==> src/rtl/btn_debounce_pulse_pkg.sv <==
// btn_debounce_pulse_pkg: FSM state encoding and counter-width helpers for the button conditioner
package btn_debounce_pulse_pkg;

    typedef enum logic [1:0] {
        IDLE        = 2'd0,
        PRESS_CHK   = 2'd1,
        HELD        = 2'd2,
        RELEASE_CHK = 2'd3
    } state_e;

    function automatic int clog2(input int v);
        int r = 0;
        for (int x = v - 1; x > 0; x = x >> 1) r++;
        return r;
    endfunction

    function automatic int max2(input int a, input int b);
        return a > b ? a : b;
    endfunction

endpackage

==> src/rtl/btn_debounce_pulse_sync_2ff.sv <==
// btn_debounce_pulse_sync_2ff: 1-bit two-flop synchroniser, async active-low reset to 0
module btn_debounce_pulse_sync_2ff (
    input  logic clock,
    input  logic reset,
    input  logic d,
    output logic q
);

    logic s1_q, sync_q;

    always_ff @(posedge clock or negedge reset) begin
        if (!reset) begin
            s1_q   <= 1'b0;
            sync_q <= 1'b0;
        end else begin
            s1_q   <= d;
            sync_q <= s1_q;
        end
    end

    assign q = sync_q;

endmodule

==> src/rtl/btn_debounce_pulse.sv <==
// btn_debounce_pulse: synchronise, debounce and one-shot a push button into a count pulse and a level.
// Define BTN_AUTO_REPEAT_EN to add hold-to-repeat pulses while the button stays pressed.
module btn_debounce_pulse
    import btn_debounce_pulse_pkg::*;
#(
    parameter int DEBOUNCE_CYCLES = 1000000,
    parameter int REPEAT_DELAY    = 50000000,
    parameter int REPEAT_PERIOD   = 10000000
) (
    input  logic clock,
    input  logic reset,
    input  logic btn_in,
    output logic pulse,
    output logic level
);

    localparam int            CW       = clog2(max2(DEBOUNCE_CYCLES, 2));
    localparam logic [CW-1:0] CNT_LAST = CW'(DEBOUNCE_CYCLES - 1);

    if (DEBOUNCE_CYCLES < 1 || REPEAT_DELAY < 1 || REPEAT_PERIOD < 1) begin : g_bad_param
        $error("btn_debounce_pulse: cycle parameters must be >= 1");
    end

    logic          btn_sync;
    state_e        state_q, state_d;
    logic [CW-1:0] cnt_q, cnt_d;
    logic          pulse_q, pulse_d, level_q, level_d;
    logic          cnt_last, press_acc, rel_done, rep_fire;

    btn_debounce_pulse_sync_2ff u_sync_2ff (
        .clock(clock),
        .reset(reset),
        .d    (btn_in),
        .q    (btn_sync)
    );

    assign cnt_last  = cnt_q == CNT_LAST;
    assign press_acc = state_q == PRESS_CHK && btn_sync && cnt_last;
    assign rel_done  = state_q == RELEASE_CHK && !btn_sync && cnt_last;

`ifdef BTN_AUTO_REPEAT_EN
    localparam int RW = clog2(max2(max2(REPEAT_DELAY, REPEAT_PERIOD), 2));

    logic [RW-1:0] rep_cnt_q, rep_cnt_d;
    logic          rep_arm_q, rep_arm_d, rep_hit;

    // rep_arm_q selects the first-repeat delay versus the steady repeat period
    assign rep_hit  = rep_cnt_q == (rep_arm_q ? RW'(REPEAT_PERIOD - 1) : RW'(REPEAT_DELAY - 1));
    assign rep_fire = state_q == HELD && btn_sync && rep_hit;

    always_comb begin
        rep_cnt_d = rep_cnt_q;
        rep_arm_d = rep_arm_q;
        if (press_acc || rel_done) begin
            rep_cnt_d = '0;
            rep_arm_d = 1'b0;
        end else if (state_q == HELD && btn_sync) begin
            rep_cnt_d = rep_hit ? '0 : rep_cnt_q + 1'b1;
            rep_arm_d = rep_arm_q | rep_hit;
        end
    end

    always_ff @(posedge clock or negedge reset) begin
        if (!reset) begin
            rep_cnt_q <= '0;
            rep_arm_q <= 1'b0;
        end else begin
            rep_cnt_q <= rep_cnt_d;
            rep_arm_q <= rep_arm_d;
        end
    end
`else
    assign rep_fire = 1'b0;
`endif

    always_comb begin
        state_d = state_q;
        cnt_d   = cnt_q;
        pulse_d = press_acc | rep_fire;
        level_d = press_acc ? 1'b1 : rel_done ? 1'b0 : level_q;
        case (state_q)
            IDLE: begin
                state_d = btn_sync ? PRESS_CHK : IDLE;
                cnt_d   = '0;
            end
            PRESS_CHK: begin
                state_d = !btn_sync ? IDLE : cnt_last ? HELD : PRESS_CHK;
                cnt_d   = cnt_q + CW'(btn_sync && !cnt_last);
            end
            HELD: begin
                state_d = btn_sync ? HELD : RELEASE_CHK;
                cnt_d   = '0;
            end
            RELEASE_CHK: begin
                state_d = btn_sync ? HELD : cnt_last ? IDLE : RELEASE_CHK;
                cnt_d   = cnt_q + CW'(!btn_sync && !cnt_last);
            end
            default: state_d = IDLE;
        endcase
    end

    always_ff @(posedge clock or negedge reset) begin
        if (!reset) begin
            state_q <= IDLE;
            cnt_q   <= '0;
            pulse_q <= 1'b0;
            level_q <= 1'b0;
        end else begin
            state_q <= state_d;
            cnt_q   <= cnt_d;
            pulse_q <= pulse_d;
            level_q <= level_d;
        end
    end

    assign pulse = pulse_q;
    assign level = level_q;

endmodule

==> config.mk <==
export PLATFORM = asap7
export DESIGN_NAME = btn_debounce_pulse
export DESIGN_NICKNAME = d
export VERILOG_FILES = /design/src/rtl/btn_debounce_pulse_pkg.sv /design/src/rtl/btn_debounce_pulse_sync_2ff.sv /design/src/rtl/btn_debounce_pulse.sv
export SDC_FILE = /design/constraint.sdc
export NUM_CORES = 1
export LEC_CHECK = 0
export BUFFER_PORTS_ARGS = -buffer_cell BUFx2_ASAP7_75t_R
export CORE_MARGIN = 1.5
export CORE_UTILIZATION = 60
export CORNER = WC
export CTS_BUF_LIST = BUFx8_ASAP7_75t_R
export CTS_CLUSTER_DIAMETER = 10
export DETAILED_ROUTE_END_ITERATION = 10
export PLACE_DENSITY = 0.79
export SLEW_MARGIN = 20
export SYNTH_ARGS = -nofsm -noshare
export SYNTH_HDL_FRONTEND = slang
export SYNTH_HIERARCHICAL = 1
export SYNTH_MINIMUM_KEEP_SIZE = 0
export SYNTH_SLANG_ARGS = --single-unit
==> constraint.sdc <==
# times in ps, capacitances in fF
create_clock -name clock -period 940 [get_ports clock]
set_input_delay 94 -clock clock [delete_from_list [all_inputs] [get_ports clock]]
set_output_delay 94 -clock clock [all_outputs]
set_load 0.5 [all_outputs]
==> results.md, run 1 <==
* Clk root buf: BUFx8
* Overall routing resource usage at 0.05244
* CTS tree: done
* Sw frac at 0.2825
* Most common library cells after synthesis: DFFASRHQNx1 (26), INVx1 (25), AND2x2 (15)
* Htree depth at 1
* Internal Pwr Total at 0.02457 mW
* Dominant synthesized flop cell: DFFASRHQNx1
* Final #Nets at approximately 180
* Final hold slack at approximately 29 ps
* Setup TNS at 0 ps
* Core area at 33.68 um2
* End of the worst hold path: u_sync_2ff/s1_q
* Slew Limit Fails at 0
* Global Route M2 Usage at 0.1213
* Reg2Reg Launch Point: cnt_q[17]
* Hold path startpoint: btn_in
* Mapped Avg Cell Area at 0.1408 um2
* Logic pwr share at 0.087
* Max Fanout on Critical Path at 5
* Max rail drop VDD at around 0.00077 V
* Share of layout cells above drive strength 1 at 0.2316
* Cell Area, Placed at 23.46 um2
* Crit Path Class: reg -> reg
* Drt initial violations at 35
* Lkg Pwr at approximately 230 nW
* HPWL Detailed at between 200 and 250 um
* DIE HEIGHT at 8.990 um
* Buffers on Ports at 4
* Register area share after synthesis at 0.4577
* Reg-to-reg setup timing slack at between 400 and 500 ps
* # hold bufs at CTS at 0
* Post-route ant nets at 0
* Final GP Congestion at a little under 0.5
* Fraction of power consumed by sequential logic at 0.464
* Setup repair bufs after CTS at 0
* Critical path required time at ~1000 ps
* Clock Path Buffers at 2
* Crit path cell chain: OR3x1 -> OR5x1 -> OR5x1 -> OR4x1 -> OR3x1 -> OA211x2
* Gate Count Post-Synth at around 150
* Post-Route Skew at around 3.0 ps
* Critical path's largest stage delay at around 110 ps
* Vias in the first global route at 1,249
* Period Utilization, post-route at 0.5590
* DRC at 0
* Final setup viols at 0
* Vias per Instance at 6.306
* P_sw at ~0.0098 mW
* Worst Hold Class: in -> reg
* Max-Cap Viols at 0
* Final worst path period need at 525.5 ps
* F_max at 1.903 GHz
* Reg2reg path depth at 6
* Clk pin slew, worst setup/hold paths at around 25 ps
* Busiest grt layer: M2
* First-pass GRT wire length at approximately 550 um
* Crit path buffers/inverters at 0
* Cts repair resizes at 0
* Slew HR at 0.3362
* Slew @ Worst Pin at roughly 210 ps
* Initial Util at 0.6394
* Synthesized area at ~22 um2
* Inserted Diodes at 0
* Cell area power density at about 1400 mW/mm2
* Synth Register Bits at 26
* Top cells by area, synth: DFFASRHQNx1 (46%), XNOR2x2 (6.7%), AND2x2 (6.1%), INVx1 (5.1%), AND3x1 (4.9%)
* Clk pwr share at 0.450
* Most instantiated library cell after synthesis: DFFASRHQNx1
* Initial DRT Pass Iterations at 3
* Die area at ~80 um2
* Top cell type by total area after synthesis: DFFASRHQNx1
* RSZ-0062 raised after global routing: no
* Worst skew pair latency at between 60 and 70 ps
* Ports at 5
* Number of distinct library cells after synthesis at 28
* FP Rows at 21
* Reg2reg end: level
* GR Layer Usage M3 at 0.1106
* CP endpoint kind: register
* CTS sink count at 26
* Die Width at between 8 and 9 um
* Remaining Overflow, GRT at 0
* Total CTS buffers at 3
* WP data arrival at a little under 600 ps
* Final wirelength at between 300 and 400 um
* Largest net degree at the start of global routing at 27
* CP top delay family: simple AND/OR/NAND/NOR gates
* Share of the synthesized area in the top cell type at 0.4577
* Slowest-stage cell, CP: DFFASRHQNx1
* Async set-or-reset flop fraction in the synthesized netlist at 1.000
* Fin area at approximately 24 um2
* Synth warnings at 33
* WL/cell at 1.479 um
* Vias at 1,381
* Status: finished clean
* Area growth syn-to-layout at 11.37%
* CP Launch Type: register
* Final Hold Vio Count at 0
* Worst Hold Depth at 1
* M4 usage at 0.01302
cell type report:
class	instances	area, um2
clock buffers	3	0.5249
fillers	176	9.696
inverters	27	1.239
multi-input cells	91	9.710
flip-flops and latches	26	9.856
well taps	42	1.225
tie cells	26	1.137
repair buffers	4	0.2916
cell families (layout without fill, tap and decap cells):
family / after synthesis / after routing / share of synthesized area
AOI/OAI and AO/OA: 19 / 19 / 0.09885
other: 2 / 26 / 0.004062
and+or+nand+nor: 63 / 63 / 0.2850
DFF: 26 / 26 / 0.4577
xor gates and xnor gates: 9 / 9 / 0.06703
buffers and inverters: 34 / 34 / 0.08734
power groups by stage:
stage          registers [mW]  clock network, mW  logic, mW
3_5_place_dp           0.0164                  0    0.00295
3_3_place_gp           0.0164                  0    0.00292
6_report               0.0160             0.0155    0.00299
4_1_cts                0.0160             0.0158    0.00296
5_1_grt                0.0161             0.0163    0.00321
2_1_floorplan          0.0159                  0    0.00296
sequential cells by signal (all words and copies together) (netlist names):
name / count
state_q: 2
u_sync_2ff/q: 1
u_sync_2ff/s1_q: 1
cnt_q: 20
level: 1
pulse: 1
cell usage in the layout (no fill, tap or decap), drive strengths merged, types with 2 or more instances in the layout:
master	instances
DFFASRHQN	26
XNOR2	9
INV	27
OR4	8
BUF	7
NOR2	6
AOI211	2
OR5	6
AOI21	4
AO21	5
OA21	4
NAND2	4
NOR3	3
OA211	2
AND2	15
TIEHI	26
AND3	12
OR3	7
through the flow:
| stage | worst slack (ps) | std cells | power, mW | utilization |
|---|---|---|---|---|
| after floorplan | 408.2 | 177 | 0.01886 | - |
| after global placement | 425.2 | 216 | 0.01932 | 0.6965 |
| after detailed placement | 420.0 | 216 | 0.01935 | 0.6965 |
| after CTS | 417.8 | 219 | 0.03480 | 0.7121 |
| after global routing | 408.6 | 219 | 0.03556 | 0.7121 |
| final | 414.5 | 219 | 0.03457 | 0.7121 |
worst max-delay path by stage:
| stage | start | to | slack [ps] | depth (start not counted) |
|---|---|---|---|---|
| finish | cnt_q[17] | level | 415 | 6 |
| global route | cnt_q[17] | level | 409 | 6 |
| CTS | cnt_q[17] | level | 418 | 6 |
| detailed placement | cnt_q[17] | level | 420 | 6 |
| global placement | cnt_q[17] | level | 425 | 6 |
| floorplan | cnt_q[17] | level | 408 | 7 |
per-layer routing:
metal,part of all wire,routed length (um)
M2,0.38,122
M3,0.52,170
M4,0.086,28
M5,0.0031,1
M6,0,0
M7,0,0
No activity file was read; power rests on OpenSTA's default activity.
==> run 2: changes to the inputs <==
- clock period: 940 -> 520 ps (I/O delays scaled with it)
==> run 2 against run 1 <==
Flip-flop and latch count unchanged. Largest cell class unchanged. Utilization up 2.9 points. Clock power grew 120%. Setup slack got worse by 390 ps. Highest routed layer unchanged. Combinational power increased by 100%.
==> results.md, run 2 (synthesis results as in run 1) <==
* CTS sink count at 26 (unchanged)
* Clock Path Buffers at 2 (unchanged)
* Vias per Instance at 5.905 (was 6.306)
* Max rail drop VDD at 0.001351 V (was 0.0007666 V)
* Vias at 1,364 (was 1,381)
* Die area at 80.82 um2 (unchanged)
* Most frequent cells in the layout: DFFASRHQNx1 (26), TIEHIx1 (26), INVx1 (25) (unchanged)
* Cell area power density at 2744 mW/mm2 (was 1441 mW/mm2)
* Slew HR at 0.4650 (was 0.3362)
* Max-Cap Viols at 0 (unchanged)
* Reg2reg end: level (unchanged)
* Max FFs per register at 20 (unchanged)
* Buffers on Ports at 4 (unchanged)
* Die Width at 8.990 um (unchanged)
* Clk root buf: BUFx8 (unchanged)
* Overall routing resource usage at 0.05380 (was 0.05244)
* WP depth at 6 (unchanged)
* Initial DRT Pass Iterations at 2 (was 3)
* Drt initial violations at 24 (was 35)
* Remaining Overflow, GRT at 0 (unchanged)
* Post-route ant nets at 0 (unchanged)
* Post-Route Skew at 3.884 ps (was 2.996 ps)
* Util after Layout at 0.7411 (was 0.7121)
* Post-Place Worst Slack at 29.59 ps (was 420.0 ps)
* Largest net degree at the start of global routing at 27 (unchanged)
* Critical path origin: cnt_q[16] (was cnt_q[17])
* Share of layout cells above drive strength 1 at 0.2804 (was 0.2316)
* Inserted Diodes at 0 (unchanged)
* Final setup viols at 0 (unchanged)
* Clk pin slew, worst setup/hold paths at 26 ps (was 25 ps)
* Area growth syn-to-layout at 15.91% (was 11.37%)
* CP endpoint kind: register (unchanged)
* Worst skew pair latency at 65 ps (was 64 ps)
* HPWL Detailed at 254.3 um (was 247.8 um)
* Critical path endpoint: level (unchanged)
* Lkg Pwr at 252.1 nW (was 233.5 nW)
* Setup TNS at 0 ps (unchanged)
* Final wirelength at 326 um (was 324 um)
* RSZ-0062 raised after global routing: no (unchanged)
* Total CTS buffers at 3 (unchanged)
* Ports at 5 (unchanged)
* Vias in the first global route at 1,347 (was 1,249)
* Final Hold Vio Count at 0 (unchanged)
* Core area at 33.68 um2 (unchanged)
* CP Launch Type: register (unchanged)
* Period Utilization, post-route at 0.9433 (was 0.5590)
* DIE HEIGHT at 8.990 um (unchanged)
* Reg-to-reg setup timing slack at 30 ps (was 415 ps)
* Cell Count, Final, Fillers Out at 231 (was 219)
* Cts repair resizes at 0 (unchanged)
* Overall power at 0.06849 mW (was 0.03457 mW)
* Critical path required time at 578 ps (was 996 ps)
* Final #Nets at 193 (was 182)
* Reg2Reg Launch Point: cnt_q[16] (was cnt_q[17])
* Final worst path period need at 490.5 ps (was 525.5 ps)
* Final GP Congestion at 0.4975 (was 0.4831)
* Htree depth at 1 (unchanged)
* Status: finished clean (unchanged)
* Final worst setup slack at 29.51 ps (was 414.5 ps)
* CTS tree: done (unchanged)
* FP Rows at 21 (unchanged)
* Crit path buffers/inverters at 0 (unchanged)
* Slowest-stage cell, CP: DFFASRHQNx1 (unchanged)
* CP top delay family: simple AND/OR/NAND/NOR gates (unchanged)
* Max Fanout on Critical Path at 5 (unchanged)
* Regs by FF count: cnt_q (20), state_q (2) (unchanged)
* Critical path's largest stage delay at 95 ps (was 114 ps)
* Crit Path Class: reg -> reg (unchanged)
* Crit path cell chain: OR3x1 -> OR5x1 -> OR5x1 -> OR4x1 -> OR3x1 -> OA211x2 (unchanged)
* Worst Hold Class: in -> reg (unchanged)
* DRC at 0 (unchanged)
* Placed Instances at 226 (was 216)
* Reg2reg path depth at 6 (unchanged)
* WP data arrival at 548 ps (was 582 ps)
* F_max at 2.039 GHz (was 1.903 GHz)
* Most flops, register: cnt_q (unchanged)
* Slew @ Worst Pin at 171.2 ps (was 212.4 ps)
* Slew Limit Fails at 0 (unchanged)
* WL/cell at 1.411 um (was 1.479 um)
* First-pass GRT wire length at 565 um (was 551 um)
* Initial Util at 0.6394 (unchanged)
## run 2: changes by cell type in the layout (fill, tap and decap cells not counted)
cell and delta:
BUFx2 +11, BUFx8 +1
## run 2: area by class of cell
cell class / count / area (um2)
clock buffers: 4 / 0.6998
fillers: 167 / 8.719
inverters: 27 / 1.239
multi-input cells: 91 / 9.710
flip-flops and latches: 26 / 9.856
well taps: 42 / 1.225
tie cells: 26 / 1.137
repair buffers: 15 / 1.094
## run 2: timing repair
item,4_1_cts,5_1_grt
endpoints found under the hold margin,1,0
hold buffers,1,0
setup buffers,0,0
## run 2: worst min path at each step
stage,from,depth (start not counted),to,slack (ps)
final,btn_in,2,u_sync_2ff/s1_q,11
after CTS,btn_in,2,u_sync_2ff/s1_q,11
after global routing,btn_in,2,u_sync_2ff/s1_q,11
after floorplan,reset,0,cnt_q[0],24
after global placement,btn_in,1,u_sync_2ff/s1_q,59
after detailed placement,btn_in,1,u_sync_2ff/s1_q,59
## run 2: power breakdown
| group | switching, mW | internal [mW] | total, mW |
|---|---|---|---|
| sequential | 0.000832 | 0.0276 | 0.0285 |
| combinational | 0.00420 | 0.00162 | 0.00601 |
| clock | 0.0135 | 0.0204 | 0.0340 |
## run 2: stage by stage
stage               instance area, um2  hold slack, ps
floorplan                        22.58           23.75
global placement                 24.19           58.95
detailed placement               24.19           58.95
CTS                              24.96           11.37
global route                     24.96           10.87
finish                           24.96           11.14
## run 2: metal layers
| metal | up-vias | track usage | wire length (um) |
|---|---|---|---|
| M6 | 0 | 0 | 0 |
| M4 | 6 | 0.01198 | 24 |
| M1 | 552 | - | - |
| M5 | 0 | 0.01297 | 4 |
| M7 | - | 0 | 0 |
| M3 | 57 | 0.1150 | 171 |
| M2 | 749 | 0.1199 | 125 |
==> run 3: changes to the inputs <==
- ABC_AREA: default -> 1
- PLACE_DENSITY: 0.79 -> 0.78
- SKIP_CTS_REPAIR_TIMING: default -> 1
==> run 3 against run 2 <==
Register-to-register slack improved by 29 ps. Largest power group unchanged. Flip-flop and latch count unchanged. Total power decreased by 2.4%. Clock-buffer cell count decreased by 1. Highest routed layer unchanged. Via count increased by 18%. Clock power decreased by 15%. Sequential power about the same. Design area increased by 15%. Global-route usage increased by 0.56 points. Utilization decreased by 3.0 points. Clock skew decreased by 0.97 ps. Area after synthesis increased by 18%.
==> results.md, run 3 <==
* Most frequent cells in the layout: INVx1 (27), DFFASRHQNx1 (26), TIEHIx1 (26) (was DFFASRHQNx1 (26), TIEHIx1 (26), INVx1 (25))
* Die Width at 9.521 um (was 8.990 um)
* Gate Count Post-Synth at 188 (was 153)
* Dominant synthesized flop cell: DFFASRHQNx1 (unchanged)
* Final GP Congestion at 0.4960 (was 0.4975)
* Busiest grt layer: M2 (unchanged)
* Buffers on Ports at 4 (unchanged)
* F_max at 2.166 GHz (was 2.039 GHz)
* Clk pwr share at 0.431 (was 0.496)
* Util after Layout at 0.7109 (was 0.7411)
* Share of the synthesized area in the top cell type at 0.3863 (was 0.4577)
* Crit Path Class: reg -> reg (unchanged)
* Final setup viols at 0 (unchanged)
* FP Rows at 23 (was 21)
* CTS sink count at 26 (unchanged)
* Critical path required time at 557 ps (was 578 ps)
* Slew Limit Fails at 0 (unchanged)
* Share of layout cells above drive strength 1 at 0.2217 (was 0.2804)
* Post-synthesis simple-gate area fraction at 0.3737 (was 0.2850)
* Fraction of power consumed by sequential logic at 0.427 (was 0.416)
* Vias per Instance at 6.034 (was 5.905)
* CTS tree: done (unchanged)
* Crit path cell chain: AND2x4 -> AO21x2 -> AOI21x1 -> BUFx2 -> NAND3x2 -> NOR2x2 -> AOI21x1 -> NOR2x2 (was OR3x1 -> OR5x1 -> OR5x1 -> OR4x1 -> OR3x1 -> OA211x2)
* DIE HEIGHT at 9.521 um (was 8.990 um)
* Synth Register Bits at 26 (unchanged)
* Max Fanout on Critical Path at 7 (was 5)
* Slew HR at 0.4628 (was 0.4650)
* Largest net degree at the start of global routing at 27 (unchanged)
* Number of distinct library cells after synthesis at 29 (was 28)
* Sw frac at 0.3105 (was 0.2713)
* Crit path buffers/inverters at 1 (was 0)
* Cell area power density at 2337 mW/mm2 (was 2744 mW/mm2)
* M4 usage at 0.01141 (was 0.01198)
* Clock Path Buffers at 2 (unchanged)
* Top cells by area, synth: DFFASRHQNx1 (39%), NOR2x1 (8.6%), NAND2x1 (6.9%), AOI21x1 (5.5%), OAI21x1 (5.0%) (was DFFASRHQNx1 (46%), XNOR2x2 (6.7%), AND2x2 (6.1%), INVx1 (5.1%), AND3x1 (4.9%))
* WL/cell at 1.528 um (was 1.411 um)
* Largest family of logic cells by synthesized area: simple AND/OR/NAND/NOR gates (unchanged)
* Global Route M2 Usage at 0.1329 (was 0.1199)
* Drt initial violations at 24 (unchanged)
* Mapped Avg Cell Area at 0.1357 um2 (was 0.1408 um2)
* Post-Route Skew at 2.911 ps (was 3.884 ps)
* Commonest non-fill, non-tap cell in the layout: INVx1
* Post-route ant nets at 0 (unchanged)
* Max FFs per register at 20 (unchanged)
* Core area at 40.24 um2 (was 33.68 um2)
* Synth warnings at 33 (unchanged)
* Vias at 1,611 (was 1,364)
* P_sw at 0.02076 mW (was 0.01858 mW)
* Critical path's largest stage delay at 137 ps (was 95 ps)
* Ports at 5 (unchanged)
* Final worst path period need at 461.7 ps (was 490.5 ps)
* Vias in the first global route at 1,523 (was 1,347)
* CP top delay family: flip-flops (was simple AND/OR/NAND/NOR gates)
* Final worst setup slack at 58.26 ps (was 29.51 ps)
* GR Layer Usage M3 at 0.1305 (was 0.1150)
* Post-Place Worst Slack at 60.20 ps (was 29.59 ps)
* Worst skew pair latency at 65 ps (about the same)
* Lkg Pwr at 262.2 nW (was 252.1 nW)
* Die area at 90.65 um2 (was 80.82 um2)
* Area growth syn-to-layout at 12.11% (was 15.91%)
* Top cell type by total area after synthesis: DFFASRHQNx1 (unchanged)
* Worst Hold Class: in -> reg (unchanged)
* Most flops, register: cnt_q (unchanged)
* Final Hold Vio Count at 0 (unchanged)
* Final #Nets at 226 (was 193)
* Clk root buf: BUFx8 (unchanged)
* Most instantiated library cell after synthesis: INVx1 (was DFFASRHQNx1)
* Max rail drop VDD at 0.001247 V (was 0.001351 V)
* Period Utilization, post-route at 0.8880 (was 0.9433)
* CP endpoint kind: register (unchanged)
* First-pass GRT wire length at 684 um (was 565 um)
* Most common library cells after synthesis: INVx1 (27), DFFASRHQNx1 (26), NOR2x1 (25) (was DFFASRHQNx1 (26), INVx1 (25), AND2x2 (15))
* Htree depth at 1 (unchanged)
* HPWL Detailed at 333.9 um (was 254.3 um)
* Inserted Diodes at 0 (unchanged)
* Xor and xnor area share after synthesis at 0.01257 (was 0.06703)
* CP Launch Type: register (unchanged)
* Initial Util at 0.6341 (was 0.6394)
* Cell Count, Final, Fillers Out at 267 (was 231)
* Register area share after synthesis at 0.3863 (was 0.4577)
* Max-Cap Viols at 0 (unchanged)
* Regs by FF count: cnt_q (20), state_q (2) (unchanged)
* Final hold slack at 12.72 ps (was 11.14 ps)
* Async set-or-reset flop fraction in the synthesized netlist at 1.000 (unchanged)
* Synthesized area at 25.52 um2 (was 21.54 um2)
* Status: finished clean (unchanged)
* Internal Pwr Total at 0.04584 mW (was 0.04966 mW)
* Overall routing resource usage at 0.05944 (was 0.05380)
* Setup TNS at 0 ps (unchanged)
* Logic pwr share at 0.142 (was 0.088)
* Remaining Overflow, GRT at 0 (unchanged)
* Area fraction in compound gates after synthesis at 0.1451 (was 0.09885)
* WP data arrival at 499 ps (was 548 ps)
* Adder-Cell Fraction of Synth Area at 0 (unchanged)
* RSZ-0062 raised after global routing: no (unchanged)
* Final wirelength at 408 um (was 326 um)
* Total CTS buffers at 3 (unchanged)
* Placed Instances at 263 (was 226)
* Slowest-stage cell, CP: DFFASRHQNx1 (unchanged)
* Slew @ Worst Pin at 171.9 ps (was 171.2 ps)
* Clk pin slew, worst setup/hold paths at 25 ps (was 26 ps)
* Initial DRT Pass Iterations at 2 (unchanged)
* DRC at 0 (unchanged)
[run 3: changes by cell type after synthesis, moves of 4 or more]
cell and delta:
NAND2x1 +16, OR3x1 -5, XNOR2x2 -9, OR5x1 -5
NOR2x2 +6, AND2x2 -4, AOI21x1 +8, NAND3x1 +5
OR4x1 -7, NOR2x1 +19, OAI21x1 +10
[run 3: worst paths after layout]
| check | startpoint | end | slack, ps | depth (start not counted) |
|---|---|---|---|---|
| max | state_q[0] | cnt_q[14] | 58 | 8 |
| min | btn_in | u_sync_2ff/s1_q | 13 | 2 |
| max reg2reg | state_q[0] | cnt_q[14] | 58 | 8 |
| min reg2reg | u_sync_2ff/s1_q | u_sync_2ff/q | 78 | 1 |
| max in group asynchronous | reset | cnt_q[18] | 468 | 1 |
| min in group asynchronous | reset | cnt_q[10] | 16 | 1 |
[run 3: cell type report]
type                       count  area [um2]
tap                           46       1.341
clock buffer                   3      0.5249
timing repair buffer           9      0.6561
sequential                    26       9.856
fill                         228       11.63
inverter                      32       1.531
tie                           26       1.137
multi-input combinational    125       13.56
[run 3: kinds of logic after synthesis]
| group | Yosys count |
|---|---|
| buf+inv | 35 |
| other cells | 2 |
| simple gates | 90 |
| xor+xnor | 2 |
| compound gates | 33 |
| flops | 26 |
[run 3: through the flow]
step	cell area [um2]	power [mW]
after floorplan	26.56	0.03693
after global placement	28.01	0.03855
after detailed placement	28.01	0.03861
after CTS	28.53	0.06693
after global routing	28.61	0.06892
final	28.61	0.06686
[run 3: layer usage]
metal / part of all wire / routed length [um] / up-vias
M1: - / - / 627
M2: 0.39 / 161 / 905
M6: 0 / 0 / 0
M4: 0.061 / 25 / 5
M7: 0 / 0 / -
M5: 0.0074 / 3 / 0
M3: 0.53 / 216 / 74
[run 3: power groups by stage]
stage	logic, mW	registers (mW)	clock network (mW)
4_1_cts	0.00939	0.0286	0.0290
3_5_place_dp	0.00937	0.0292	0
2_1_floorplan	0.00791	0.0290	0
6_report	0.00950	0.0286	0.0288
5_1_grt	0.0101	0.0286	0.0303
3_3_place_gp	0.00931	0.0292	0
